## config.mk

```make
export PLATFORM = ihp-sg13g2
export DESIGN_NAME = adsr_envelope_flat
export DESIGN_NICKNAME = d
export VERILOG_FILES = /design/src/rtl/synth_pkg.sv /design/src/rtl/adsr_envelope_if.sv /design/src/rtl/env_scaler.sv /design/src/rtl/adsr_envelope.sv /design/src/flat_wrapper.sv
export SDC_FILE = /design/constraint.sdc
export NUM_CORES = 1
export LEC_CHECK = 0
export BUFFER_PORTS_ARGS = -buffer_cell sg13g2_buf_2
export CAP_MARGIN = 10
export CORE_MARGIN = 25
export CORE_UTILIZATION = 56
export DETAILED_ROUTE_END_ITERATION = 7
export PLACE_DENSITY = 0.83
export SYNTH_ARGS = -nofsm -noshare
export SYNTH_HDL_FRONTEND = slang
export SYNTH_SLANG_ARGS = --single-unit
```

## constraint.sdc

```tcl
create_clock -name clk -period 6.33 [get_ports clk]
set_input_delay 1.266 -clock clk [delete_from_list [all_inputs] [get_ports clk]]
set_output_delay 1.266 -clock clk [all_outputs]
set_load 0.005 [all_outputs]
```

## src/rtl/synth_pkg.sv

```systemverilog
`default_nettype none
// +----------------------------------------------------------------------+
// | synth_pkg                                                            |
// | Shared types and constants for the synthesizer envelope datapath.    |
// | Revision: 1.0                                                        |
// +----------------------------------------------------------------------+
package synth_pkg;

  localparam int SAMPLE_W_DEF = 16;
  localparam int ENV_W_DEF    = 12;
  localparam int RATE_W_DEF   = 8;

  localparam logic [15:0] MIDSCALE = 16'h8000;
  localparam logic [11:0] ENV_MAX  = 12'd4095;

  typedef enum logic [2:0] {
    ST_IDLE    = 3'd0,
    ST_ATTACK  = 3'd1,
    ST_DECAY   = 3'd2,
    ST_SUSTAIN = 3'd3,
    ST_RELEASE = 3'd4
  } adsr_state_t;

endpackage : synth_pkg
`default_nettype wire

```

## src/rtl/adsr_envelope_if.sv

```systemverilog
`default_nettype none
// +----------------------------------------------------------------------+
// | adsr_envelope_if                                                     |
// | Control, sample and status bundle of the ADSR envelope generator.    |
// | Revision: 1.0                                                        |
// +----------------------------------------------------------------------+
interface adsr_envelope_if
  import synth_pkg::*;
#(
  parameter int SAMPLE_W = SAMPLE_W_DEF,
  parameter int ENV_W    = ENV_W_DEF,
  parameter int RATE_W   = RATE_W_DEF
);

  logic                tick;
  logic                gate;
  logic [RATE_W-1:0]   attack_rate;
  logic [RATE_W-1:0]   decay_rate;
  logic [RATE_W-1:0]   release_rate;
  logic [ENV_W-1:0]    sustain_level;
  logic [SAMPLE_W-1:0] sample_in;

  logic [SAMPLE_W-1:0] sample_out;
  logic                out_valid;
  logic [ENV_W-1:0]    env_level;
  logic [2:0]          state;
  logic                busy;

  modport master (
    output tick, gate, attack_rate, decay_rate, release_rate, sustain_level, sample_in,
    input  sample_out, out_valid, env_level, state, busy
  );

  modport slave (
    input  tick, gate, attack_rate, decay_rate, release_rate, sustain_level, sample_in,
    output sample_out, out_valid, env_level, state, busy
  );

endinterface : adsr_envelope_if
`default_nettype wire

```

## src/rtl/env_scaler.sv

```systemverilog
`default_nettype none
// +----------------------------------------------------------------------+
// | env_scaler                                                           |
// | Two-stage pipeline scaling an offset-binary sample by the envelope.  |
// | Revision: 1.0                                                        |
// +----------------------------------------------------------------------+
module env_scaler
  import synth_pkg::*;
#(
  parameter int SAMPLE_W = SAMPLE_W_DEF,
  parameter int ENV_W    = ENV_W_DEF
)(
  input  logic                clk,
  input  logic                rst_n,
  input  logic                tick,
  input  logic [SAMPLE_W-1:0] sample_in,
  input  logic [ENV_W-1:0]    env,
  output logic [SAMPLE_W-1:0] sample_out,
  output logic                out_valid
);

  localparam int                  c_prod_w   = SAMPLE_W + ENV_W + 2;
  localparam logic [ENV_W-1:0]    c_env_max  = {ENV_W{1'b1}};
  localparam logic [SAMPLE_W-1:0] c_midscale = {1'b1, {(SAMPLE_W-1){1'b0}}};

  logic [ENV_W:0]             w_scale;
  logic signed [c_prod_w-1:0] w_sample_ext;
  logic signed [c_prod_w-1:0] w_scale_ext;
  logic signed [c_prod_w-1:0] w_prod;
  logic signed [c_prod_w-1:0] r_prod;
  logic                       r_prod_valid;
  logic [SAMPLE_W-1:0]        r_sample_out;
  logic                       r_out_valid;
  logic                       w_unused_prod;

  // Full scale maps to exactly 1.0 so a peak envelope passes the sample unchanged
  assign w_scale = (env == c_env_max) ? {1'b1, {ENV_W{1'b0}}} : {1'b0, env};

  // Flipping the MSB turns offset binary into two's complement
  assign w_sample_ext = {{(ENV_W+2){~sample_in[SAMPLE_W-1]}},
                         ~sample_in[SAMPLE_W-1], sample_in[SAMPLE_W-2:0]};
  assign w_scale_ext  = {{(SAMPLE_W+1){1'b0}}, w_scale};
  assign w_prod       = w_sample_ext * w_scale_ext;

  always_ff @(posedge clk or negedge rst_n) begin
    if (!rst_n) begin
      r_prod       <= '0;
      r_prod_valid <= 1'b0;
      r_sample_out <= c_midscale;
      r_out_valid  <= 1'b0;
    end else begin
      r_prod_valid <= tick;
      if (tick) begin
        r_prod <= w_prod;
      end
      r_out_valid <= r_prod_valid;
      // Bit slice is the floor shift by ENV_W; MSB flip re-adds midscale
      if (r_prod_valid) begin
        r_sample_out <= {~r_prod[ENV_W+SAMPLE_W-1], r_prod[ENV_W+SAMPLE_W-2:ENV_W]};
      end
    end
  end

  assign w_unused_prod = ^{r_prod[c_prod_w-1:ENV_W+SAMPLE_W], r_prod[ENV_W-1:0]};

  assign sample_out = r_sample_out;
  assign out_valid  = r_out_valid;

endmodule : env_scaler
`default_nettype wire

```

## src/rtl/adsr_envelope.sv

```systemverilog
`default_nettype none
// +----------------------------------------------------------------------+
// | adsr_envelope                                                        |
// | ADSR envelope FSM and level update, feeding the sample scaler.       |
// | Revision: 1.0                                                        |
// +----------------------------------------------------------------------+
module adsr_envelope
  import synth_pkg::*;
#(
  parameter int SAMPLE_W = SAMPLE_W_DEF,
  parameter int ENV_W    = ENV_W_DEF,
  parameter int RATE_W   = RATE_W_DEF
)(
  input  logic           clk,
  input  logic           rst_n,
  adsr_envelope_if.slave bus
);

  localparam logic [ENV_W-1:0] c_env_max = {ENV_W{1'b1}};

  adsr_state_t      r_state;
  adsr_state_t      w_state_nxt;
  adsr_state_t      w_phase;
  logic [ENV_W-1:0] r_env;
  logic [ENV_W-1:0] w_env_nxt;
  logic             r_gate_prev;
  logic             w_rise;
  logic             w_gate_off;
  logic [ENV_W:0]   w_att_step;
  logic [ENV_W:0]   w_dec_step;
  logic [ENV_W:0]   w_rel_step;
  logic [ENV_W:0]   w_sum;
  logic [ENV_W:0]   w_dec_diff;
  logic [ENV_W:0]   w_rel_diff;

  // One extra bit catches overflow past full scale and borrow below zero
  assign w_att_step = {{(ENV_W+1-RATE_W){1'b0}}, bus.attack_rate};
  assign w_dec_step = {{(ENV_W+1-RATE_W){1'b0}}, bus.decay_rate};
  assign w_rel_step = {{(ENV_W+1-RATE_W){1'b0}}, bus.release_rate};
  assign w_sum      = {1'b0, r_env} + w_att_step;
  assign w_dec_diff = {1'b0, r_env} - w_dec_step;
  assign w_rel_diff = {1'b0, r_env} - w_rel_step;

  always_ff @(posedge clk or negedge rst_n) begin
    if (!rst_n) begin
      r_state     <= ST_IDLE;
      r_env       <= '0;
      r_gate_prev <= 1'b0;
    end else begin
      r_state <= w_state_nxt;
      r_env   <= w_env_nxt;
      if (bus.tick) begin
        r_gate_prev <= bus.gate;
      end
    end
  end

  // Gate events pick the phase that governs this tick before level rules run
  always_comb begin
    w_rise     = bus.gate & ~r_gate_prev;
    w_gate_off = ~bus.gate & ((r_state == ST_ATTACK) | (r_state == ST_DECAY) |
                              (r_state == ST_SUSTAIN));
    w_phase    = r_state;
    if (w_rise) begin
      w_phase = ST_ATTACK;
    end else if (w_gate_off) begin
      w_phase = ST_RELEASE;
    end
  end

  always_comb begin
    w_state_nxt = r_state;
    w_env_nxt   = r_env;
    if (bus.tick) begin
      w_state_nxt = w_phase;
      case (w_phase)
        ST_IDLE: begin
          w_env_nxt = '0;
        end
        ST_ATTACK: begin
          if (bus.attack_rate != '0) begin
            if (w_sum >= {1'b0, c_env_max}) begin
              w_env_nxt   = c_env_max;
              w_state_nxt = ST_DECAY;
            end else begin
              w_env_nxt = w_sum[ENV_W-1:0];
            end
          end
        end
        ST_DECAY: begin
          if (bus.decay_rate != '0) begin
            if (w_dec_diff[ENV_W] || (w_dec_diff[ENV_W-1:0] <= bus.sustain_level)) begin
              w_env_nxt   = bus.sustain_level;
              w_state_nxt = ST_SUSTAIN;
            end else begin
              w_env_nxt = w_dec_diff[ENV_W-1:0];
            end
          end
        end
        ST_SUSTAIN: begin
          w_env_nxt = bus.sustain_level;
        end
        ST_RELEASE: begin
          if (bus.release_rate != '0) begin
            if (w_rel_diff[ENV_W] || (w_rel_diff[ENV_W-1:0] == '0)) begin
              w_env_nxt   = '0;
              w_state_nxt = ST_IDLE;
            end else begin
              w_env_nxt = w_rel_diff[ENV_W-1:0];
            end
          end
        end
        default: begin
          w_env_nxt   = '0;
          w_state_nxt = ST_IDLE;
        end
      endcase
    end
  end

  always_comb begin
    bus.busy      = (r_state != ST_IDLE);
    bus.state     = r_state;
    bus.env_level = r_env;
  end

  // Scaler sees the pre-update level of the tick cycle
  env_scaler #(
    .SAMPLE_W (SAMPLE_W),
    .ENV_W    (ENV_W)
  ) u_env_scaler (
    .clk        (clk),
    .rst_n      (rst_n),
    .tick       (bus.tick),
    .sample_in  (bus.sample_in),
    .env        (r_env),
    .sample_out (bus.sample_out),
    .out_valid  (bus.out_valid)
  );

endmodule : adsr_envelope
`default_nettype wire
```

## src/flat_wrapper.sv

```systemverilog
// flat-port wrapper written by rule: the top's interface ports become plain ports
module adsr_envelope_flat import synth_pkg::*;
#(
  parameter int SAMPLE_W = SAMPLE_W_DEF,
  parameter int ENV_W    = ENV_W_DEF,
  parameter int RATE_W   = RATE_W_DEF
)
  (clk, rst_n, bus_tick, bus_gate, bus_attack_rate, bus_decay_rate, bus_release_rate, bus_sustain_level, bus_sample_in, bus_sample_out, bus_out_valid, bus_env_level, bus_state, bus_busy);
  adsr_envelope_if #(.SAMPLE_W(SAMPLE_W), .ENV_W(ENV_W), .RATE_W(RATE_W)) bus_i ();
  input  logic clk;
  input  logic rst_n;
  input wire logic [$bits(bus_i.tick)-1:0] bus_tick;
  input wire logic [$bits(bus_i.gate)-1:0] bus_gate;
  input wire logic [$bits(bus_i.attack_rate)-1:0] bus_attack_rate;
  input wire logic [$bits(bus_i.decay_rate)-1:0] bus_decay_rate;
  input wire logic [$bits(bus_i.release_rate)-1:0] bus_release_rate;
  input wire logic [$bits(bus_i.sustain_level)-1:0] bus_sustain_level;
  input wire logic [$bits(bus_i.sample_in)-1:0] bus_sample_in;
  output wire logic [$bits(bus_i.sample_out)-1:0] bus_sample_out;
  output wire logic [$bits(bus_i.out_valid)-1:0] bus_out_valid;
  output wire logic [$bits(bus_i.env_level)-1:0] bus_env_level;
  output wire logic [$bits(bus_i.state)-1:0] bus_state;
  output wire logic [$bits(bus_i.busy)-1:0] bus_busy;
  assign bus_i.tick = bus_tick;
  assign bus_i.gate = bus_gate;
  assign bus_i.attack_rate = bus_attack_rate;
  assign bus_i.decay_rate = bus_decay_rate;
  assign bus_i.release_rate = bus_release_rate;
  assign bus_i.sustain_level = bus_sustain_level;
  assign bus_i.sample_in = bus_sample_in;
  assign bus_sample_out = bus_i.sample_out;
  assign bus_out_valid = bus_i.out_valid;
  assign bus_env_level = bus_i.env_level;
  assign bus_state = bus_i.state;
  assign bus_busy = bus_i.busy;
  adsr_envelope #(.SAMPLE_W(SAMPLE_W), .ENV_W(ENV_W), .RATE_W(RATE_W)) u_core (.clk(clk), .rst_n(rst_n), .bus(bus_i));
endmodule
```

==> summary.md, run 1 <==
| Metric | Value |
|---|---|
| Maximum clock insertion buffer count | 2 |
| GRT Util Overall | 10.92% |
| Slew margin rel. | 77.70% |
| Total gr overflow | 0 |
| Routability-driven placement congestion ratio | 0.5688 |
| Tcrit/Tclk final | 88.19% |
| Max Clk Rate | 179.1 MHz |
| Layout area overhead | -0.6839% |
| Worst-path clk slew | 0.04 ns |
| Worst EP required | 6.39 ns |
| Post-cts repair resize count | 0 |
| Hold buffers post-CTS | 0 |
| Status | completed |
| Syn avg cell area | 10.87 sq um |
| Worst-path maximum fanout | 7 |
| First-pass GRT wire length | 98.75 mm |
| H-tree depth | 3 |
| Die span in y | 269.8 um |
| Skew-Pair Late Insertion Delay | 0.18 ns |
| Final hold vios | 0 |
| Net Count, Synth | 2,546 |
| Row count | 57 |
| # Taps | 0 |
| Final #Nets | 2,544 |
| Setup_tns | 0 ns |
| Min setup slack post-route | 0.7473 ns |
| IO Count | 89 |
| Ys flop type | dfrbpq_1 |
| Dpl ws | 0.6480 ns |
| CTS sink cnt | 50 |
| CP Class | in -> reg |
| Via density | 6.823 |
| Period minus WS final | 5.583 ns |
| Synthesis Warnings | 1 |
| CTS tree | built |
| ANT cells | 0 |
| Clk Tree Root Cell | buf_8 |
| Detailed Routing Iterations Pass 1 | 7 |
| Drt wl/cell | 25.04 um |
| RR Startpoint | u_core.bus.env_level[8] |
| Die area | 72,810 sq um |
| Slowest cell on the critical path | a221oi_1 |
| Worst-margin pin slew | 0.5591 ns |
| Core Box Area | 47,260 sq um |
| GR Layer Usage Metal3 | 17.71% |
| Via count | 17,000 |
| CP max stage delay | 0.33 ns |
| GR Layer Usage Metal2 | 26.07% |
| Mapped Cells | 2,490 |
| Initial Util | 57.26% |
| Post-CTS Setup Bufs | 0 |
| CP Launch Point | bus_sample_in[3] |
| Worst Hold Class | reg -> reg |
| Worst r2r path cells | 27 |
| Startpoint Class | input port |
| Number of buffers created by CTS | 9 |
| RR Endpoint | u_core.u_env_scaler.r_prod[25] |
| FF+latch count, synth | 50 |
| Seq/Total Area, Yosys | 9.051% |
| # setup viols final | 0 |
| Setup slack, reg-to-reg | 0.93 ns |
| Critical Path AT | 5.64 ns |
| Final wirelength | 62.40 mm |
| DIE WIDTH | 269.8 um |
| Busiest layer in global routing | Metal2 |
| Max-slew violations | 0 |
| Critical Path Sink | u_core.u_env_scaler.r_prod[25] |
| Vias in the first global route | 16,020 |
| Metal4 usage | 0.7686% |
| Initial DRC Count | 1,421 |
| Pins over their fanout limit | 0 |
| RSZ-0062 raised after global routing | false |
| Initial antenna violation count | 0 |
| Port buffer count | 88 |
| CP endpoint kind | register |
| DRT antenna net count | 0 |
| Max-Cap Viols | 0 |
| Largest net degree at the start of global routing | 9 |
| Cell repeated most along the worst path | xnor2_1 |
| Final Skew | 0.005310 ns |
| Post-synth cell types | 36 |
| Synthesized area | 27,060 sq um |
| HPWL Detailed | 52.54 mm |
| Share of cells above drive strength 1 | 4.815% |
| DR DRC count | 0 |
## synth_stat cells (13+ instances only)
cell type / n / area [sq um]
nand3_1: 110 / 997.9
a22oi_1: 58 / 629.2
a21o_1: 73 / 927.2
buf_4: 30 / 435.5
and4_1: 13 / 188.7
and3_1: 26 / 330.2
xnor2_1: 298 / 4326
buf_2: 56 / 508.0
nand4_1: 48 / 522.5
nor4_1: 19 / 206.8
xor2_1: 98 / 1422
nor2b_1: 18 / 163.3
o21ai_1: 214 / 1941
a221oi_1: 49 / 711.2
nor3_1: 63 / 571.5
buf_1: 169 / 1227
dfrbpq_1: 50 / 2449
inv_1: 82 / 446.3
and2_1: 76 / 689.5
a21oi_1: 177 / 1606
nand2b_1: 38 / 344.7
or3_1: 13 / 165.1
nor2_1: 210 / 1524
nand3b_1: 19 / 241.3
nand2_1: 357 / 2591
or2_1: 45 / 408.2
mux2_1: 48 / 870.9
## cell type report
cell class / count / area, sq um
inverters: 84 / 460.9
fillers: 2787 / 20380
repair buffers: 252 / 1998
flip-flops and latches: 50 / 2449
multi-input cells: 2091 / 21730
clock inverters: 6 / 32.66
clock buffers: 9 / 212.3
## registers in the layout, indices dropped and copies added, names as in the netlist
| register | cells |
|---|---|
| u_core.u_env_scaler.r_prod | 16 |
| u_core.u_env_scaler.sample_out | 16 |
| u_core.bus.env_level | 12 |
| u_core.bus.state | 3 |
| u_core.r_gate_prev | 1 |
| u_core.u_env_scaler.out_valid | 1 |
| u_core.u_env_scaler.r_prod_valid | 1 |
## layer usage
layer,wire (um),vias to the layer above
Metal1,-,8422
Metal2,28350,7589
Metal3,28150,974
Metal4,5685,18
Metal5,213,-
## how the worst min path moves through the flow
stage | from | end | slack [ns] | cells after the start
floorplan | u_core.u_env_scaler.r_prod_valid | u_core.u_env_scaler.out_valid | 0.19 | 0
CTS | u_core.u_env_scaler.r_prod[27] | u_core.u_env_scaler.sample_out[15] | 0.30 | 2
detailed placement | u_core.u_env_scaler.r_prod[17] | u_core.u_env_scaler.r_prod[17] | 0.29 | 2
global route | u_core.u_env_scaler.r_prod[22] | u_core.u_env_scaler.r_prod[22] | 0.31 | 2
global placement | u_core.u_env_scaler.r_prod[27] | u_core.u_env_scaler.sample_out[15] | 0.28 | 2
finish | u_core.u_env_scaler.r_prod[27] | u_core.u_env_scaler.sample_out[15] | 0.30 | 2
## cell families (layout without fill, tap and decap cells)
logic type | after synthesis | count (layout) | synth area share [%]
AO/OA/AOI/OAI | 574 | 574 | 21.65
buffers and inverters | 349 | 351 | 10.67
AND/OR/NAND/NOR | 1073 | 1073 | 34.17
multiplexers | 48 | 48 | 3.218
XOR/XNOR | 396 | 396 | 21.24
flip-flops | 50 | 50 | 9.051
## critical path, delay by kind of cell
| kind | cells | cell delay, ns |
|---|---|---|
| buffers and inverters | 3 | 0.43 |
| AOI/OAI and AO/OA | 5 | 1.16 |
| and+or+nand+nor | 8 | 1.09 |
| xor gates and xnor gates | 8 | 1.41 |
| muxes | 2 | 0.28 |
## through the flow
| stage | cell area, sq um | cells | hold slack [ns] | utilization, % |
|---|---|---|---|---|
| 2_1_floorplan | 27060 | 2490 | 0.1911 | - |
| 3_5_place_dp | 26630 | 2477 | 0.2880 | 56.35 |
| 4_1_cts | 26880 | 2492 | 0.2986 | 56.87 |
| 3_3_place_gp | 26630 | 2477 | 0.2785 | 56.35 |
| 6_report | 26880 | 2492 | 0.2970 | 56.87 |
| 5_1_grt | 26880 | 2492 | 0.3147 | 56.87 |
## cells in the final DEF, fill, tap and decap left out
master and count:
or3_1 13, nand3b_1 19, mux2_1 48, nand4_1 48, buf_2 93, or4_1 5
xnor2_1 298, nand3_1 110, nor2_1 210, xor2_1 98, nor4_2 8, nor2b_1 18
nand2b_1 38, nor2_2 3, buf_1 159, dfrbpq_1 50, o21ai_1 214, a221oi_1 49
nor3_1 63, and2_1 76, and3_1 26, a22oi_1 58, inv_2 2, or2_1 45
buf_8 9, a21o_1 73, a21o_2 1, inv_1 88, nand2_2 2, nor4_1 19
a21oi_1 177, nand2_1 357, and4_1 13, a21oi_2 2
Power of run 1 is not shown: default switching activity piles up to over one toggle a cycle in this logic, so the estimate is an artifact.
==> run 2: changes to the inputs <==
--- a/config.mk
+++ b/config.mk
@@ -11,6 +11,7 @@
 export CORE_UTILIZATION = 56
 export DETAILED_ROUTE_END_ITERATION = 7
 export PLACE_DENSITY = 0.83
+export REMOVE_ABC_BUFFERS = 1
 export SYNTH_ARGS = -nofsm -noshare
 export SYNTH_HDL_FRONTEND = slang
 export SYNTH_SLANG_ARGS = --single-unit
==> summary.md, run 2 (synthesis gave the netlist of run 1 again) <==
| Metric | Value |
|---|---|
| Status | completed |
| CP endpoint kind | register |
| Worst r2r path cells | 28 (+3.7%) |
| Post-CTS Setup Bufs | 0 (unchanged) |
| Min setup slack post-route | 0.7005 ns (-0.04683 ns) |
| Share of cells above drive strength 1 | 4.653% (-0.16 points) |
| Largest net degree at the start of global routing | 9 (unchanged) |
| Core Box Area | 47,260 sq um (unchanged) |
| Worst-margin pin slew | 0.7622 ns (+0.2030 ns) |
| Top delay family on crit path | XOR/XNOR gates |
| Max Clk Rate | 177.6 MHz (-0.83%) |
| Skew-Pair Late Insertion Delay | 0.19 ns (about the same) |
| Commonest non-fill, non-tap cell in the layout | nand2_1 |
| DIE WIDTH | 269.8 um (unchanged) |
| Period minus WS final | 5.629 ns (+0.04683 ns) |
| CTS sink cnt | 50 (unchanged) |
| Critical Path AT | 5.70 ns (+0.06 ns) |
| RSZ-0062 raised after global routing | false |
| Row count | 57 (unchanged) |
| # setup viols final | 0 (unchanged) |
| Initial antenna violation count | 0 (unchanged) |
| Clk Tree Root Cell | buf_8 |
| CP bufs+invs | 3 (unchanged) |
| Die area | 72,810 sq um (unchanged) |
| Commonest cells after routing, fill and taps aside | 357 x nand2_1, 298 x xnor2_1, 214 x o21ai_1 |
| Number of buffers created by CTS | 9 (unchanged) |
| Fill count | 2,788 (+0.036%) |
| Port buffer count | 88 (unchanged) |
| Slowest cell on the critical path | a221oi_1 |
| Setup_tns | 0 ns (unchanged) |
| Routability-driven placement congestion ratio | 0.5414 (-4.8%) |
| Dpl cells | 2,478 (+0.040%) |
| Hold_sp | u_core.u_env_scaler.r_prod[17] |
| Die span in y | 269.8 um (unchanged) |
| Pins over their fanout limit | 0 (unchanged) |
| Final #Nets | 2,545 (+0.039%) |
| Cell repeated most along the worst path | xnor2_1 |
| Maximum clock insertion buffer count | 2 (unchanged) |
| Detailed Routing Iterations Pass 1 | 5 (-2) |
| Startpoint Class | input port |
| Dpl ws | 0.5617 ns (-0.08621 ns) |
| HPWL Detailed | 52.75 mm (+0.40%) |
| Worst-path maximum fanout | 7 (unchanged) |
| Via count | 17,060 (+0.33%) |
| Worst EP required | 6.40 ns (about the same) |
| DRT antenna net count | 0 (unchanged) |
| Worst Hold Class | reg -> reg |
| Hold Path Sink | u_core.u_env_scaler.r_prod[17] |
| Slew margin rel. | 69.60% (-8.1 points) |
| DR DRC count | 0 (unchanged) |
| Final Skew | 0.006977 ns (+0.001667 ns) |
| Layout area overhead | -0.6839% (unchanged) |
| H-tree depth | 3 (unchanged) |
| Post-Layout Cell Count | 2,493 (+0.040%) |
| Sequential cell area | 2449 sq um (unchanged) |
| Hold path depth | 2 (unchanged) |
| Vias in the first global route | 15,900 (-0.74%) |
| Final wirelength | 62.45 mm (about the same) |
| Area of the multi-input gates | 21,730 sq um (unchanged) |
| Initial DRC Count | 1,398 (-1.6%) |
| Hold buffers post-CTS | 0 (unchanged) |
| IO Count | 89 (unchanged) |
| RR Endpoint | u_core.u_env_scaler.r_prod[25] |
| RR Startpoint | u_core.bus.env_level[11] |
| ANT cells | 0 (unchanged) |
| Total gr overflow | 0 (unchanged) |
| CP Class | in -> reg |
| Max-slew violations | 0 (unchanged) |
| First-pass GRT wire length | 99.89 mm (+1.2%) |
| Tcrit/Tclk final | 88.93% (+0.74 points) |
| CP max stage delay | 0.29 ns (-0.04 ns) |
| CTS tree | built |
| Post-cts repair resize count | 0 (unchanged) |
| Drt wl/cell | 25.05 um (about the same) |
| Worst-path clk slew | 0.03 ns (about the same) |
| Initial Util | 57.26% (unchanged) |
| # Taps | 0 (unchanged) |
| Max-Cap Viols | 0 (unchanged) |
| Final hold vios | 0 (unchanged) |
| Via density | 6.843 (+0.29%) |
| Setup slack, reg-to-reg | 0.96 ns (+0.03 ns) |
| GRT Util Overall | 11.07% (+0.15 points) |
## run 2: worst reg2reg max path: cells and delay by family, from the launching register on
| kind | cells | stage delay [ns] |
|---|---|---|
| buf+inv | 5 | 0.93 |
| mux | 4 | 0.57 |
| flops | 1 | 0.19 |
| xor+xnor | 5 | 1.01 |
| simple gates | 7 | 1.25 |
| compound gates | 7 | 1.29 |
## run 2: final cells by class
cell class	instances	area share [%]
Clock inverter	6	0.1215
Inverter	84	1.715
Multi-Input combinational cell	2091	80.83
Sequential cell	50	9.113
Clock buffer	9	0.7898
Timing Repair Buffer	253	7.432
## run 2: worst max-delay path by stage
stage                                       start                        endpoint  cells past startpoint
final                            bus_sample_in[3]  u_core.u_env_scaler.r_prod[25]                     26
after global routing             bus_sample_in[3]  u_core.u_env_scaler.r_prod[25]                     27
after CTS                        bus_sample_in[3]  u_core.u_env_scaler.r_prod[25]                     27
after detailed placement         bus_sample_in[3]  u_core.u_env_scaler.r_prod[25]                     27
after global placement           bus_sample_in[3]  u_core.u_env_scaler.r_prod[25]                     27
after floorplan           u_core.bus.env_level[2]  u_core.u_env_scaler.r_prod[25]                     22
## run 2: metrics by stage
step / cell area (sq um) / utilization [%] / hold slack (ns)
floorplan: 24640 / - / 0.2676
global placement: 26630 / 56.35 / 0.2799
detailed placement: 26630 / 56.35 / 0.2871
CTS: 26880 / 56.87 / 0.2962
global route: 26880 / 56.87 / 0.3055
finish: 26880 / 56.87 / 0.2905
## run 2: metal layers
layer	global-route usage (%)	part of all wire [%]	wire, um
Metal5	0.08509	0.32	199
Metal4	1.106	9.8	6141
Metal3	16.50	42	26180
Metal2	27.89	48	29930
Power of run 2 is left out for the same reason.
==> run 3: changes to the inputs <==
--- a/config.mk
+++ b/config.mk
@@ -5,12 +5,12 @@
 export SDC_FILE = /design/constraint.sdc
 export NUM_CORES = 1
 export LEC_CHECK = 0
-export BUFFER_PORTS_ARGS = -buffer_cell sg13g2_buf_2
 export CAP_MARGIN = 10
 export CORE_MARGIN = 25
 export CORE_UTILIZATION = 56
 export DETAILED_ROUTE_END_ITERATION = 7
-export PLACE_DENSITY = 0.83
+export DONT_BUFFER_PORTS = 1
+export PLACE_DENSITY = 0.81
 export REMOVE_ABC_BUFFERS = 1
 export SYNTH_ARGS = -nofsm -noshare
 export SYNTH_HDL_FRONTEND = slang
==> summary.md, run 3 (synthesis gave the netlist of run 1 again) <==
| Metric | Value |
|---|---|
| Initial antenna violation count | 0 (unchanged) |
| Worst r2r path cells | 28 (unchanged) |
| HPWL Detailed | 50.93 mm (-3.5%) |
| Pins over their fanout limit | 0 (unchanged) |
| Hold path depth | 2 (unchanged) |
| Slowest cell on the critical path | a221oi_1 |
| Number of buffers created by CTS | 9 (unchanged) |
| Via count | 16,650 (-2.4%) |
| Post-CTS Setup Bufs | 0 (unchanged) |
| Cell repeated most along the worst path | buf_1 |
| Top delay family on crit path | simple AND/OR/NAND/NOR gates |
| Worst Hold Class | reg -> reg |
| GRT Util Overall | 10.95% (-0.13 points) |
| Final wirelength | 61.97 mm (-0.77%) |
| ANT cells | 0 (unchanged) |
| Max-Cap Viols | 0 (unchanged) |
| Core Box Area | 47,260 sq um (unchanged) |
| Drt wl/cell | 26.29 um (+5.0%) |
| Routability-driven placement congestion ratio | 0.5020 (-7.3%) |
| Max-slew violations | 0 (unchanged) |
| Worst EP required | 6.40 ns (about the same) |
| Metal4 routed WL | 6.555 mm (+6.7%) |
| Critical Path AT | 5.55 ns (-0.15 ns) |
| Port buffer count | 0 (-100%) |
| DR DRC count | 0 (unchanged) |
| CTS sink cnt | 50 (unchanged) |
| Via density | 7.065 (+3.3%) |
| First-pass GRT wire length | 97.93 mm (-2.0%) |
| H-tree depth | 3 (unchanged) |
| DRT antenna net count | 0 (unchanged) |
| Vias in the first global route | 15,280 (-3.9%) |
| Final #Nets | 2,409 (-5.3%) |
| Maximum clock insertion buffer count | 2 (unchanged) |
| Detailed Routing Iterations Pass 1 | 5 (unchanged) |
| Tcrit/Tclk final | 86.68% (-2.3 points) |
| Row count | 57 (unchanged) |
| DIE WIDTH | 269.8 um (unchanged) |
| # setup viols final | 0 (unchanged) |
| Commonest non-fill, non-tap cell in the layout | nand2_1 |
| RR Startpoint | u_core.bus.env_level[9] |
| Initial Util | 57.26% (unchanged) |
| CTS tree | built |
| Clk Tree Root Cell | buf_8 |
| Worst-path maximum fanout | 8 (+1) |
| Post-cts repair resize count | 0 (unchanged) |
| Layout area overhead | -4.928% |
| Die span in y | 269.8 um (unchanged) |
| # Taps | 0 (unchanged) |
| Max Clk Rate | 182.3 MHz (+2.6%) |
| CP max stage delay | 0.43 ns (+0.14 ns) |
| CP endpoint kind | register |
| Status | completed |
| Final Skew | 0.009324 ns (+0.002348 ns) |
| Hold_sp | u_core.u_env_scaler.r_prod[19] |
| Slew margin rel. | 78.95% (+9.3 points) |
| Worst-path clk slew | 0.04 ns (about the same) |
| CP Launch Point | u_core.bus.env_level[9] |
| Dpl cells | 2,342 (-5.5%) |
| Hold buffers post-CTS | 0 (unchanged) |
| CP Class | reg -> reg |
| Share of cells above drive strength 1 | 1.146% (-3.5 points) |
| Setup slack, reg-to-reg | 0.84 ns (-0.12 ns) |
| Routed wl Metal3 | 26.05 mm (-0.51%) |
| Die area | 72,810 sq um (unchanged) |
| Startpoint Class | register |
| WP depth | 28 (+7.7%) |
| Largest net degree at the start of global routing | 51 (+42) |
| RSZ-0062 raised after global routing | false |
| WL Metal2 | 29.30 mm (-2.1%) |
| Skew-Pair Late Insertion Delay | 0.19 ns (about the same) |
| IO Count | 89 (unchanged) |
| Final hold vios | 0 (unchanged) |
| Post-Layout Cell Count | 2,357 (-5.5%) |
| Period minus WS final | 5.487 ns (-0.1426 ns) |
| Commonest cells after routing, fill and taps aside | 357 x nand2_1, 298 x xnor2_1, 214 x o21ai_1 |
| Initial DRC Count | 1,519 (+8.7%) |
| CP bufs+invs | 5 (+2) |
| Total gr overflow | 0 (unchanged) |
| Worst-margin pin slew | 0.5278 ns (-0.2344 ns) |
==> run 3: cell count changes in the layout (fill, tap and decap cells not counted), sizes merged <==
cell / before / now
buf: 262 / 126
==> run 3: layer usage <==
metal	track usage, %	vias to the layer above	share of wire (%)
Metal5	0	-	0.10
Metal4	1.301	12	11
Metal3	16.52	1035	42
Metal2	27.21	7468	47
Metal1	-	8138	-
==> run 3: area by class of cell <==
cell class                 instances  area (sq um)
clock buffer                       9         212.3
timing repair buffer             117         849.1
fill                            2901         21530
multi-input combinational       2091         21730
sequential                        50          2449
clock inverter                     6         32.66
inverter                          84         460.9
==> run 3: stage by stage <==
stage	utilization, %	setup slack, ns	cell area, sq um	hold WS, ns	TNS, ns
6_report	54.44	0.8431	25730	0.2920	0
4_1_cts	54.44	0.9058	25730	0.2937	0
3_3_place_gp	53.92	0.9341	25490	0.2792	0
5_1_grt	54.44	0.2741	25730	0.3131	0
2_1_floorplan	-	-0.2163	24640	0.2676	-0.3190
3_5_place_dp	53.92	0.7555	25490	0.2841	0
==> run 3: worst min-delay path, cell delays in order (launching register included) <==
cell and delay (ns):
dfrbpq_1 0.18, nand2_1 0.04, o21ai_1 0.04
==> run 3: worst paths after layout <==
check / end
worst max-delay path: u_core.u_env_scaler.r_prod[25]
worst min-delay path: u_core.u_env_scaler.r_prod[19]
worst max register to register: u_core.u_env_scaler.r_prod[25]
worst min register to register: u_core.u_env_scaler.r_prod[19]
max in group asynchronous: u_core.u_env_scaler.r_prod[12]
min in group asynchronous: u_core.bus.state[1]
Power of run 3 is left out for the same reason.
